**config.mk**
```make
export PLATFORM = ihp-sg13g2
export DESIGN_NAME = spi_tx
export DESIGN_NICKNAME = d
export VERILOG_FILES = /design/src/rtl/spi_tx.sv
export SDC_FILE = /design/constraint.sdc
export NUM_CORES = 1
export LEC_CHECK = 0
export BUFFER_PORTS_ARGS = -buffer_cell sg13g2_buf_2
export CAP_MARGIN = 20
export CORE_MARGIN = 35
export CORE_UTILIZATION = 45
export CTS_CLUSTER_DIAMETER = 80
export DETAILED_ROUTE_END_ITERATION = 8
export PLACE_DENSITY_LB_ADDON = 0.2
export SETUP_SLACK_MARGIN = 0.5
export SKIP_LAST_GASP = 1
export SYNTH_ARGS = -nofsm -noshare
export SYNTH_HDL_FRONTEND = slang
export SYNTH_SLANG_ARGS = --single-unit
```
**constraint.sdc**
```tcl
create_clock -name clk -period 1.9 [get_ports clk]
set_clock_uncertainty 0.1 [all_clocks]
set_input_delay 0.285 -clock clk [delete_from_list [all_inputs] [get_ports clk]]
set_output_delay 0.285 -clock clk [all_outputs]
set_load 0.1 [all_outputs]
```
**src/rtl/spi_tx.sv**
```systemverilog
`timescale 1ns/1ps
// SPI mode-0 initiator: serialises WIDTH-bit bytes MSB-first on sclk/cs/mosi,
// keeping cs low across a multi-byte frame until a byte flagged tx_last completes.
module spi_tx #(
  parameter int WIDTH    = 8,
  parameter int CLK_DIV  = 4,
  parameter int CS_SETUP = 2,
  parameter int CS_HOLD  = 2
) (
  input  logic             clk,
  input  logic             rst_n,
  input  logic [WIDTH-1:0] tx_data,
  input  logic             tx_valid,
  input  logic             tx_last,
  output logic             tx_ready,
  output logic             sclk,
  output logic             cs,
  output logic             mosi,
  output logic             busy,
  output logic             done
);

  localparam int PH_MAX = (CLK_DIV > CS_SETUP)
                          ? ((CLK_DIV > CS_HOLD) ? CLK_DIV : CS_HOLD)
                          : ((CS_SETUP > CS_HOLD) ? CS_SETUP : CS_HOLD);
  localparam int PH_W   = $clog2(PH_MAX + 1);
  localparam int BC_W   = (WIDTH > 1) ? $clog2(WIDTH) : 1;

  typedef enum logic [2:0] {
    S_IDLE,
    S_SETUP,
    S_LOW,
    S_HIGH,
    S_LINGER,
    S_HOLD
  } state_e;

  state_e           state_q, state_d;
  logic [PH_W-1:0]  ph_q, ph_d;
  logic [BC_W-1:0]  bit_q, bit_d;
  logic [WIDTH-1:0] shift_q;
  logic             last_q;
  logic             load, shift_en, done_d, accept;
  logic             tx_ready_q, sclk_q, cs_q, mosi_q, busy_q, done_q;

  assign accept = tx_valid & tx_ready_q;

  always_comb begin
    state_d  = state_q;
    ph_d     = ph_q + 1'b1;
    bit_d    = bit_q;
    load     = 1'b0;
    shift_en = 1'b0;
    done_d   = 1'b0;
    case (state_q)
      S_IDLE: begin
        ph_d = '0;
        if (accept) begin
          state_d = S_SETUP;
          load    = 1'b1;
          bit_d   = '0;
        end
      end
      S_SETUP: begin
        if (ph_q == PH_W'(CS_SETUP - 1)) begin
          state_d = S_LOW;
          ph_d    = '0;
        end
      end
      S_LOW: begin
        if (ph_q == PH_W'(CLK_DIV - 1)) begin
          state_d = S_HIGH;
          ph_d    = '0;
        end
      end
      S_HIGH: begin
        if (ph_q == PH_W'(CLK_DIV - 1)) begin
          ph_d = '0;
          if (bit_q == BC_W'(WIDTH - 1)) begin
            done_d  = 1'b1;
            state_d = last_q ? S_HOLD : S_LINGER;
          end else begin
            shift_en = 1'b1;
            bit_d    = bit_q + 1'b1;
            state_d  = S_LOW;
          end
        end
      end
      S_LINGER: begin
        ph_d = '0;
        if (accept) begin
          state_d = S_LOW;
          load    = 1'b1;
          bit_d   = '0;
        end
      end
      S_HOLD: begin
        if (ph_q == PH_W'(CS_HOLD - 1)) begin
          state_d = S_IDLE;
          ph_d    = '0;
        end
      end
      default: begin
        state_d = S_IDLE;
        ph_d    = '0;
      end
    endcase
  end

  always_ff @(posedge clk or negedge rst_n) begin
    if (!rst_n) begin
      state_q <= S_IDLE;
      ph_q    <= '0;
      bit_q   <= '0;
    end else begin
      state_q <= state_d;
      ph_q    <= ph_d;
      bit_q   <= bit_d;
    end
  end

  // Pins are a registered decode of the current state, so they trail state_q by one clk;
  // tx_ready looks at state_d so it drops on the very edge that accepts a byte.
  always_ff @(posedge clk or negedge rst_n) begin
    if (!rst_n) begin
      tx_ready_q <= 1'b0;
      sclk_q     <= 1'b0;
      cs_q       <= 1'b1;
      mosi_q     <= 1'b0;
      busy_q     <= 1'b0;
      done_q     <= 1'b0;
    end else begin
      tx_ready_q <= (state_d == S_IDLE) || (state_d == S_LINGER);
      sclk_q     <= (state_q == S_HIGH);
      cs_q       <= (state_q == S_IDLE);
      mosi_q     <= (state_q == S_IDLE) ? 1'b0 : shift_q[WIDTH-1];
      busy_q     <= (state_d != S_IDLE);
      done_q     <= done_d;
    end
  end

  always_ff @(posedge clk) begin
    if (load) begin
      shift_q <= tx_data;
      last_q  <= tx_last;
    end else if (shift_en) begin
      shift_q <= shift_q << 1;
    end
  end

  assign tx_ready = tx_ready_q;
  assign sclk     = sclk_q;
  assign cs       = cs_q;
  assign mosi     = mosi_q;
  assign busy     = busy_q;
  assign done     = done_q;

endmodule

```
# --- After elaboration in Yosys (flattened, before gate mapping) ---
# Cells that the tools add are included.
totals:
  register_bits: 24
  word_cells: 63
op_classes:
  addsub: 2
  eq_ne: 12
  n_mux: 27
  n_bitwise: 1
  reduce_logical: 10
ops:
  columns: ["cell", "n"]
  rows:
  - ["2-to-1 mux 3 bit", 12]
  - ["case mux 3 bit (6 select lines)", 1]
  - ["2-to-1 mux 8 bit", 2]
  - ["== test 3 bit, second input constant", 4]
  - ["case mux 3 bit (2 select lines)", 2]
  - ["2-to-1 mux 1 bit", 10]
  - ["== test 3 x 2 -> 1 bit, second input constant", 3]
  - ["adder 3 x 1 -> 3 bit, second input constant", 2]
  - ["== test 3 x 1 -> 1 bit, second input constant", 2]
  - ["logical NOT 3 bit", 2]
  - ["OR reduction 2 bit", 3]
  - ["inequality test 2 bit, second input constant", 2]
  - ["AND reduction 4 bit", 1]
  - ["nonzero test 2 bit", 2]
  - ["nonzero test 3 bit", 1]
  - ["inequality test 2 x 1 -> 1 bit, second input constant", 1]
  - ["AND 1 bit", 1]
  - ["logical OR 1 bit", 1]

# --- Longest topological paths before layout ---
# Gate-level depths: netlist of the first run.
depth:
  ltp_word: 6
  mapped_depth: 6
  mapped_depth_nobuf: 5

# --- Worst setup path before layout of the first run ---
# OpenSTA, ideal clock, no wires.
synth_path:
  path_kind: "reg2reg"
  from: "register tx_ready_q (netlist: tx_ready)"
  to: "register last_q"
  setup_ns: 0.122
  t_arrival_ns: 1.089
  required_time_ns: 1.678
  setup_slack_ns: 0.589
  path_stages_with_launch: 5
  period_less_slack_ns: 1.311
  path_cell_list: "dfrbpq_1 > and2_1 > and2_1 > buf_1 > mux2_1"
synth_between:
  elab_chain_cells: 3
synth_rtl:
  columns: ["element", "line", "text"]
  rows:
  - ["from (decl)", "44", "logic tx_ready_q, sclk_q, cs_q, mosi_q, busy_q, done_q;"]
  - ["from (signal assigned)", "133", "tx_ready_q <= (state_d == S_IDLE) || (state_d == S_LINGER);"]
  - ["AND 1 bit", "46", "assign accept = tx_valid & tx_ready_q;"]
  - ["2-to-1 mux 1 bit", "58, 91", null]
  - ["2-to-1 mux 1 bit", null, null]
  - ["to (signal assigned)", "145", "last_q <= tx_last;"]
  - ["to (decl)", "42", "logic last_q;"]
# No other way between the ends.
# A chain may end at the register's enable or synchronous reset.

# --- Final worst setup path of the first run ---
layout_path:
  from: "register ph_q[0]"
  to: "register tx_ready_q (netlist: tx_ready)"
layout_between:
  elab_chain_cells: 5
  word_cells_on_any_way: 10
layout_rtl:
  columns: ["element", "line", "text"]
  rows:
  - ["from (decl)", "39", "logic [PH_W-1:0] ph_q, ph_d;"]
  - ["from (signal assigned)", "117", "ph_q <= ph_d;"]
  - ["== test 3 x 1 -> 1 bit / == test 3 x 2 -> 1 bit (equally long branches)", null, null]
  - ["2-to-1 mux 3 bit (on tied branches)", null, null]
  - ["case mux 3 bit (6 select lines) (*)", "55", "case (state_q)"]
  - ["== test 3 bit / logical NOT 3 bit (equally long branches)", "133", null]
  - ["logical OR 1 bit (*)", "133", null]
# Every way passes the cells marked *; elsewhere a longest branch is shown, timed or not.

==> results of run 1 <==
[Yosys cell counts]
cell	n	share of area
nor2b_1	3	0.014
nor2_1	5	0.019
nand3b_1	1	0.0066
buf_1	1	0.0038
a21o_1	1	0.0066
nand2_1	17	0.064
inv_1	9	0.025
or2_1	1	0.0047
and3_1	1	0.0066
nor3_1	2	0.0094
and2_1	2	0.0094
buf_2	1	0.0047
tiehi	1	0.0038
nor4_2	1	0.011
o21ai_1	6	0.028
xnor2_1	1	0.0075
a21oi_1	7	0.033
nand2b_2	1	0.0075
a22oi_1	7	0.039
nand3_1	4	0.019
or2_2	1	0.0056
mux2_1	3	0.028
a221oi_1	1	0.0075
nand2b_1	4	0.019
dfrbpq_1	24	0.61
xor2_1	1	0.0075
[where the power goes]
group / switching, uW / internal, uW / total, uW
clock network: 98.0 / 52.7 / 151
logic: 300 / 160 / 461
registers: 86.8 / 950 / 1040
total: 485 / 1160 / 1650
[repair_timing]
item                                    CTS  global route
endpoints found under the setup margin    4            10
setup buffers                             0             7
gates resized for setup                   0             1
pin swaps                                 1             3
endpoints found under the hold margin     0             0
[worst paths after layout]
| path | from | endpoint | cells past startpoint |
|---|---|---|---|
| setup / recovery | ph_q[0] | tx_ready | 5 |
| hold / removal | tx_data[0] | shift_q[0] | 3 |
| setup reg to reg | ph_q[0] | tx_ready | 5 |
| hold reg to reg | shift_q[7] | mosi | 1 |
| max in group asynchronous | rst_n | state_q[2] | 3 |
| min in group asynchronous | rst_n | cs | 1 |
[stage by stage]
step,util,worst slack (ps),cell area (um^2),hold slack [ps],std cells
3_5_place_dp,0.546,521,2160,177,133
2_1_floorplan,-,589,1990,157,114
4_1_cts,0.557,524,2200,136,138
6_report,0.571,610,2250,141,145
3_3_place_gp,0.546,544,2160,175,133
5_1_grt,0.571,486,2250,131,145
[worst max-delay path: stages (launching register included)]
cell and delay (ps):
dfrbpq_1 240, nand3b_1 190, or2_1 170, a21o_1 130, a221oi_1 200, nor2b_1 140
[cell families (layout without fill, tap and decap cells)]
kind of cell | count (synthesis) | after routing | share of synthesized area
other cells | 1 | 9 | 0.00376
buf+inv | 11 | 42 | 0.0338
xor+xnor | 2 | 2 | 0.0150
mux | 3 | 3 | 0.0282
compound gates | 22 | 22 | 0.115
flops | 24 | 24 | 0.609
simple gates | 43 | 43 | 0.196
[sequential cells by signal, summed over array words and instances (netlist names), 3 cells and up]
signal / flops
state_q: 3
bit_q: 3
shift_q: 8
ph_q: 3
[cell type report]
| class | instances | share of cell area |
|---|---|---|
| sequential | 24 | 0.522 |
| multi-input combinational | 70 | 0.303 |
| clock buffer | 5 | 0.0201 |
| inverter | 9 | 0.0217 |
| tie | 9 | 0.0290 |
| timing repair buffer | 28 | 0.105 |
[routing by layer]
metal	global-route usage	up-vias	part of all wire
Metal4	0	0	0.013
Metal3	0.0388	12	0.40
Metal1	-	443	-
Metal2	0.0648	333	0.59
Metal5	0	-	0
==> out/metrics.cfg, run 1 <==
[finish]
drive_above_1_share = 0.179
final_common_cell = dfrbpq_1
area_growth_pct = 16.7
multi_input_area_um2 = 682
insertedDiodeCount = 0
final_cell_mix = dfrbpq_1 (24), buf_2 (23), nand2_1 (17)
fillerInstances = 230
ff_latch_area_mm2 = 0.00118
nets = 159

[critical_path]
worstPathMaxFanout = 5
end_kind = flop
rrSetupSlack_ps = 610
critPathRequiredTime_ps = 1870
crit_type = reg -> reg
worstSetupStartpointType = flop
cp.arrival_ps = 1260

[floorplanning]
chipHeight_um = 136
io-pin-count = 18
num_rows = 16
initial_utilization = 0.489
core_area_mm2 = 0.00395
dieArea_mm2 = 0.0184
taps = 0
die_w_um = 136

[global_route]
grt_use_total = 0.0252
overflow = 0
grt_pass1_vias = 794
antenna_found_initial = 0
grt_pass1_wl_um = 4940
grt_max_degree = 9

[clock_network]
clock_path_buffers = 2
clk_latency_ps = 200
hold_buffers = 0
h-tree-depth = 2
clockRootBuffer = buf_2
path_clk_slew_ps = 70
cts_made_buffers = 5
numClockSinks = 24
cts_tree = built

[route]
metal2Wirelength_um = 1940
drt_iter0_drc = 33
drtPass1Iterations = 4
postRouteAntennaNets = 0
dr_wl_metal4_um = 42
wl_per_cell_um = 22.6
vias_per_cell = 5.43
wirelength_um = 3280
dr_total_vias = 788
wl_metal3_um = 1300
drc = 0

[power]
vdd_ir_drop_max_uv = 3560
power_density_mw_per_mm2 = 731
p_leak_uw = 0.114
finalPower_uw = 1650

[timing]
slew_viol_final = 0
maxSlewHeadroom = 0.910
finalCriticalPeriod_ps = 1290
fin_crit_sh = 0.679
hold_viol = 0
setup_viol = 0
fmax_ghz = 0.775
worst-slew-pin-transition_ps = 226
tns_ps = 0
rsz0062_at_grt = no
fanout_violations = 0

[synthesis]
ys_seq_area_frac = 0.609
synth-seq-cells = 24
netlist_area_mm2 = 0.00193
synth_cells = 106
avgSynthCellArea_um2 = 18.2
synth_cell_types = 26
yosys_warnings = 1

[place]
port_buffers = 17
post-dp-hpwl_um = 2540
place.gp.congestion = 0.477

[hold_path]
hp-class = in -> reg

[run]
max_cap_violations = 0

[outcome]
status = finished, final reports clean

No activity file was read; power rests on OpenSTA's default activity.
==> run 2, diff against run 1 <==
--- a/config.mk
+++ b/config.mk
@@ -5,6 +5,7 @@
 export SDC_FILE = /design/constraint.sdc
 export NUM_CORES = 1
 export LEC_CHECK = 0
+export ABC_AREA = 1
 export BUFFER_PORTS_ARGS = -buffer_cell sg13g2_buf_2
 export CAP_MARGIN = 20
 export CORE_MARGIN = 35
==> constraint.sdc (replaced) <==
create_clock -name clk -period 1.25 [get_ports clk]
set_clock_uncertainty 0.1 [all_clocks]
set_input_delay 0.1875 -clock clk [delete_from_list [all_inputs] [get_ports clk]]
set_output_delay 0.1875 -clock clk [all_outputs]
set_load 0.1 [all_outputs]
==> out/metrics.cfg, run 2 <==
[critical_path]
worstPathMaxFanout = 2  ; -3
ff2ff_path_depth = 9  ; +4
critPathRequiredTime_ps = 1220  ; -650 ps
worstSetupStartpointType = flop
crit_type = reg -> reg
end_kind = flop
cp.arrival_ps = 1020  ; -240 ps

[synthesis]
ys_top_cells_by_count = nand2_1 (35), dfrbpq_1 (24), inv_1 (14)
synth_ff_type = dfrbpq_1
synth_top_cell_by_area = dfrbpq_1
synthSimpleGateAreaFrac = 0.284  ; +0.0880
synth-seq-cells = 24  ; unchanged
synth_comb_area_leader = simple AND/OR/NAND/NOR gates
netlist_area_mm2 = 0.00200  ; +3.8%
synth.area.top_cells = dfrbpq_1 (59%), nand2_1 (13%), nand3_1 (5.4%), inv_1 (3.8%), nor2_1 (3.3%)
synth_mux_area_frac = 0.00906  ; -0.0191
avgSynthCellArea_um2 = 15.9  ; -13%
synth_cell_types = 19  ; -27%
synth.most_common_cell = nand2_1
synth-xor-area-share = 0.00725  ; -0.00779
synth_cells = 126  ; +19%
yosys_warnings = 1  ; unchanged
ys_seq_area_frac = 0.587  ; -0.0221
synth_top_area_share = 0.587  ; -0.0221
synth_compound_area_frac = 0.0615  ; -0.0530

[floorplanning]
taps = 0  ; unchanged
dieArea_mm2 = 0.0187  ; +1.8%
initial_utilization = 0.500  ; +0.0110
core_area_mm2 = 0.00401  ; +1.5%
die_w_um = 137  ; +0.90%
num_rows = 16  ; unchanged
io-pin-count = 18  ; unchanged
chipHeight_um = 137  ; +0.90%

[power]
swShare = 0.320  ; +0.0261
net-switching-power_uw = 1010  ; +110%
vdd_ir_drop_max_uv = 10400  ; +190%
p_clk_frac = 0.078  ; -0.014
p_leak_uw = 0.0960  ; -16%
power_density_mw_per_mm2 = 1110  ; +52%
power_frac_seq = 0.514  ; -0.115
p_comb_frac = 0.408  ; +0.128
intPower_uw = 2130  ; +83%

[timing]
tns_ps = 0  ; unchanged
setup_viol = 0  ; unchanged
fanout_violations = 0  ; unchanged
worst-slew-pin-transition_ps = 172  ; -54.0 ps
fmax_ghz = 0.960  ; +24%
hold_viol = 0  ; unchanged
maxSlewHeadroom = 0.931  ; +0.0215
finalCriticalPeriod_ps = 1040  ; -249 ps
fin_ws_ps = 208  ; -401 ps
fin_crit_sh = 0.833  ; +0.154
rsz0062_at_grt = yes
slew_viol_final = 0  ; unchanged

[clock_network]
clk_latency_ps = 210  ; about the same
clockRootBuffer = buf_2
cts_tree = built
hold_buffers = 0  ; unchanged
clock_path_buffers = 2  ; unchanged
numClockSinks = 24  ; unchanged
cts_made_buffers = 5  ; unchanged
path_clk_slew_ps = 70  ; about the same
h-tree-depth = 2  ; unchanged

[route]
drtPass1Iterations = 4  ; unchanged
postRouteAntennaNets = 0  ; unchanged
drt_iter0_drc = 81  ; +150%
dr_total_vias = 1043  ; +32%
drc = 0  ; unchanged
wirelength_um = 4460  ; +36%
vias_per_cell = 5.40  ; -0.56%
wl_per_cell_um = 23.1  ; +2.1%

[place]
port_buffers = 17  ; unchanged
dp.cells = 154  ; +16%
place.gp.congestion = 0.493  ; +3.3%
preCtsSetupSlack_ps = 129  ; -392 ps
post-dp-hpwl_um = 2790  ; +9.8%

[hold_path]
hold_path_depth = 3  ; unchanged
hp-class = in -> reg

[global_route]
grt_pass1_wl_um = 6630  ; +34%
grt_use_total = 0.0333  ; +0.00804
antenna_found_initial = 0  ; unchanged
grt_pass1_vias = 1012  ; +27%
overflow = 0  ; unchanged
grt_max_degree = 9  ; unchanged

[finish]
ff_latch_area_mm2 = 0.00119  ; +1.4%
top_register = shift_q
drive_above_1_share = 0.389  ; +0.209
multi_input_area_um2 = 813  ; +19%
insertedDiodeCount = 0  ; unchanged
fillerInstances = 181  ; -21%
utilization = 0.706  ; +0.135
largest_reg_flops = 8  ; unchanged
area_growth_pct = 41.1
final_common_cell = buf_1
final_cell_mix = buf_1 (30), nand2_1 (21), buf_2 (20)
nets = 206  ; +30%
stdcell_count = 193  ; +33%

[outcome]
status = finished, final reports clean

[run]
max_cap_violations = 0  ; unchanged

run 2: worst paths after layout:
check	startpoint	endpoint	slack, ps
max reg2reg	ph_q[1]	ph_q[2]	210
max	ph_q[1]	ph_q[2]	210
min	tx_data[0]	shift_q[0]	50
max in group asynchronous	rst_n	cs	700
min in group asynchronous	rst_n	bit_q[1]	100
min reg2reg	shift_q[7]	mosi	200
run 2: critical path, stage by stage, from the launching register on:
cell	delay, ps
dfrbpq_2	200
nand2_2	40
buf_1	70
buf_1	70
buf_1	60
buf_1	60
buf_1	80
buf_1	90
nand3_1	90
o21ai_1	60
run 2: power groups by stage:
stage / registers (uW) / logic [uW] / clock network (uW)
2_1_floorplan: 1790 / 473 / 0
3_5_place_dp: 1620 / 825 / 0
5_1_grt: 1640 / 1370 / 275
6_report: 1620 / 1280 / 245
4_1_cts: 1610 / 1160 / 248
3_3_place_gp: 1610 / 815 / 0
run 2: area by class of cell:
| cell class | instances | area share |
|---|---|---|
| flip-flops and latches | 24 | 0.422 |
| multi-input cells | 85 | 0.288 |
| repair buffers | 54 | 0.214 |
| inverters | 15 | 0.0353 |
| tie cells | 9 | 0.0231 |
| clock buffers | 6 | 0.0186 |
run 2: cells by family after synthesis:
kind of cell,after synthesis
XOR/XNOR,1
AO/OA/AOI/OAI,13
flip-flops,24
AND/OR/NAND/NOR,70
other,1
multiplexers,1
buffers and inverters,16
run 2: metal layers:
| metal | global-route usage | vias up | share of wire | routed length (um) |
|---|---|---|---|---|
| Metal3 | 0.0437 | 39 | 0.36 | 1590 |
| Metal1 | - | 543 | - | - |
| Metal4 | 0.000246 | 0 | 0.056 | 250 |
| Metal2 | 0.0948 | 461 | 0.59 | 2620 |
| Metal5 | 0 | - | 0 | 0 |
run 2: metrics by stage:
stage,hold WS (ps),total power [uW],cell area (um^2)
finish,47.4,3140,2830
global route,42.9,3280,2830
floorplan,160,2260,2110
detailed placement,177,2450,2270
global placement,177,2430,2270
CTS,46.1,3010,2740
run 2: repair_timing:
| action | CTS | global route |
|---|---|---|
| endpoints found under the setup margin | 27 | 29 |
| setup buffers | 30 | 3 |
| pin swaps | 12 | 5 |
| resized for setup | 37 | 12 |
| cloned | 0 | 0 |
==> run 3, diff against run 2 <==
==> constraint.sdc (replaced) <==
create_clock -name clk -period 1 [get_ports clk]
set_clock_uncertainty 0.1 [all_clocks]
set_input_delay 0.15 -clock clk [delete_from_list [all_inputs] [get_ports clk]]
set_output_delay 0.15 -clock clk [all_outputs]
set_load 0.1 [all_outputs]
==> out/metrics.cfg, run 3 (same netlist as run 2, synthesis figures left out) <==
[outcome]
status = finished, final reports clean

[route]
dr_total_vias = 928  ; -11%
wl_per_cell_um = 20.8  ; -10%
drt_iter0_drc = 50  ; -38%
drc = 0  ; unchanged
postRouteAntennaNets = 0  ; unchanged
wirelength_um = 3760  ; -16%
drtPass1Iterations = 4  ; unchanged
vias_per_cell = 5.13  ; -5.1%

[run]
max_cap_violations = 0  ; unchanged

[critical_path]
worstSetupStartpointType = flop
r2r_end = shift_q[5]
cp_slowest_stage_delay_ps = 210  ; about the same
critPathTopFamily = simple AND/OR/NAND/NOR gates
worst-path-stages = 8  ; -1
crit_type = reg -> reg
critPathRequiredTime_ps = 990  ; -230 ps
end_kind = flop
r2r-start = state_q[2]
rrSetupSlack_ps = 7  ; -200 ps
ff2ff_path_depth = 8  ; -1
cpMaxStageDelayCell = dfrbpq_2
worstPathMaxFanout = 4  ; +2
cp.arrival_ps = 980  ; -40 ps
worstPathCellList = inv_4 -> nand2_2 -> nor2_2 -> nand2_2 -> nor2_2 -> buf_2 -> a22oi_1 -> nand2_1
critPathBufInv = 2  ; -4

[finish]
multi_input_area_um2 = 789  ; -2.9%
insertedDiodeCount = 0  ; unchanged
top_register = shift_q
fillerInstances = 211  ; +17%
final_common_cell = nand2_1
area_growth_pct = 37.0
ff_latch_area_mm2 = 0.00120  ; +0.61%
stdcell_count = 181  ; -6.2%
nets = 192  ; -6.8%
largest_reg_flops = 8  ; unchanged
drive_above_1_share = 0.414  ; +0.0258
final_cell_mix = nand2_1 (26), buf_2 (22), buf_1 (18)
utilization = 0.685  ; -0.0208

[hold_path]
hold_path_depth = 3  ; unchanged
hp-class = in -> reg
min_from = tx_data[0]
whs_endpoint = shift_q[0]

[place]
post-dp-hpwl_um = 2940  ; +5.3%
place.gp.congestion = 0.485  ; -1.5%
port_buffers = 17  ; unchanged
dp.cells = 162  ; +5.2%

[clock_network]
h-tree-depth = 2  ; unchanged
path_clk_slew_ps = 70  ; about the same
cts_tree = built
clockRootBuffer = buf_2
numClockSinks = 24  ; unchanged
clock_path_buffers = 2  ; unchanged
clk_latency_ps = 210  ; about the same
cts_made_buffers = 5  ; unchanged

[global_route]
grt_max_degree = 9  ; unchanged
grt_pass1_vias = 998  ; -1.4%
antenna_found_initial = 0  ; unchanged
overflow = 0  ; unchanged
grt_pass1_wl_um = 6240  ; -5.9%
grt_use_total = 0.0305  ; -0.00278

[power]
finalPower_uw = 3890  ; +24%
vdd_ir_drop_max_uv = 5800  ; -44%
p_leak_uw = 0.0953  ; -0.75%
power_density_mw_per_mm2 = 1420  ; +28%

[floorplanning]
io-pin-count = 18  ; unchanged
core_area_mm2 = 0.00401  ; unchanged
taps = 0  ; unchanged
dieArea_mm2 = 0.0187  ; unchanged
die_w_um = 137  ; unchanged
num_rows = 16  ; unchanged
chipHeight_um = 137  ; unchanged
initial_utilization = 0.500  ; unchanged

[timing]
setup_viol = 0  ; unchanged
tns_ps = 0  ; unchanged
maxSlewHeadroom = 0.951  ; +0.0193
fin_crit_sh = 0.993  ; +0.160
fmax_ghz = 1.01  ; +4.9%
finalCriticalPeriod_ps = 993  ; -48.5 ps
rsz0062_at_grt = yes
hold_viol = 0  ; unchanged
fanout_violations = 0  ; unchanged
slew_viol_final = 0  ; unchanged
worst-slew-pin-transition_ps = 124  ; -48.4 ps

[run 3: worst max-delay path by stage]
stage                     startpoint          to
after floorplan             tx_ready  shift_q[5]
after global placement    state_q[2]  shift_q[6]
after detailed placement  state_q[2]  shift_q[5]
after CTS                 state_q[2]  shift_q[5]
after global routing      state_q[2]  shift_q[5]
final                     state_q[2]  shift_q[5]
[run 3: metrics by stage]
step | setup slack, ps | hold slack, ps | area [um^2]
5_1_grt | -65.0 | 0.943 | 2740
2_1_floorplan | -27.7 | 147 | 2150
3_3_place_gp | 18.1 | 176 | 2380
3_5_place_dp | -16.5 | 178 | 2380
4_1_cts | -6.37 | -12.2 | 2650
6_report | 6.76 | 6.12 | 2740
[run 3: cell type report]
class / count / share of cell area
Clock buffer: 8 / 0.0245
Inverter: 15 / 0.0417
Multi-Input combinational cell: 85 / 0.288
Sequential cell: 24 / 0.437
Tie cell: 9 / 0.0238
Timing Repair Buffer: 40 / 0.185
[run 3: where the power goes]
part / internal [uW] / total, uW / switching (uW)
registers: 1880 / 2050 / 171
logic: 667 / 1510 / 846
clock network: 133 / 334 / 201
[run 3: worst register-to-register path: stages, from the launching register on]
cell,delay (ps)
dfrbpq_2,210
inv_4,30
nand2_2,50
nor2_2,80
nand2_2,60
nor2_2,90
buf_2,120
a22oi_1,70
nand2_1,60
[run 3: what timing repair did]
item	CTS	global route
setup endpoints to repair	30	30
setup buffers	8	3
endpoints found under the hold margin	1	0
gates resized for setup	26	9
gates cloned	0	0
pin swaps	8	5
[run 3: metal layers]
metal / global-route usage / vias to the layer above / part of all wire / wire length (um)
Metal1: - / 519 / - / -
Metal2: 0.0820 / 396 / 0.59 / 2230
Metal3: 0.0441 / 13 / 0.39 / 1450
Metal4: 0 / 0 / 0.019 / 73
Metal5: 0 / - / 0 / 0
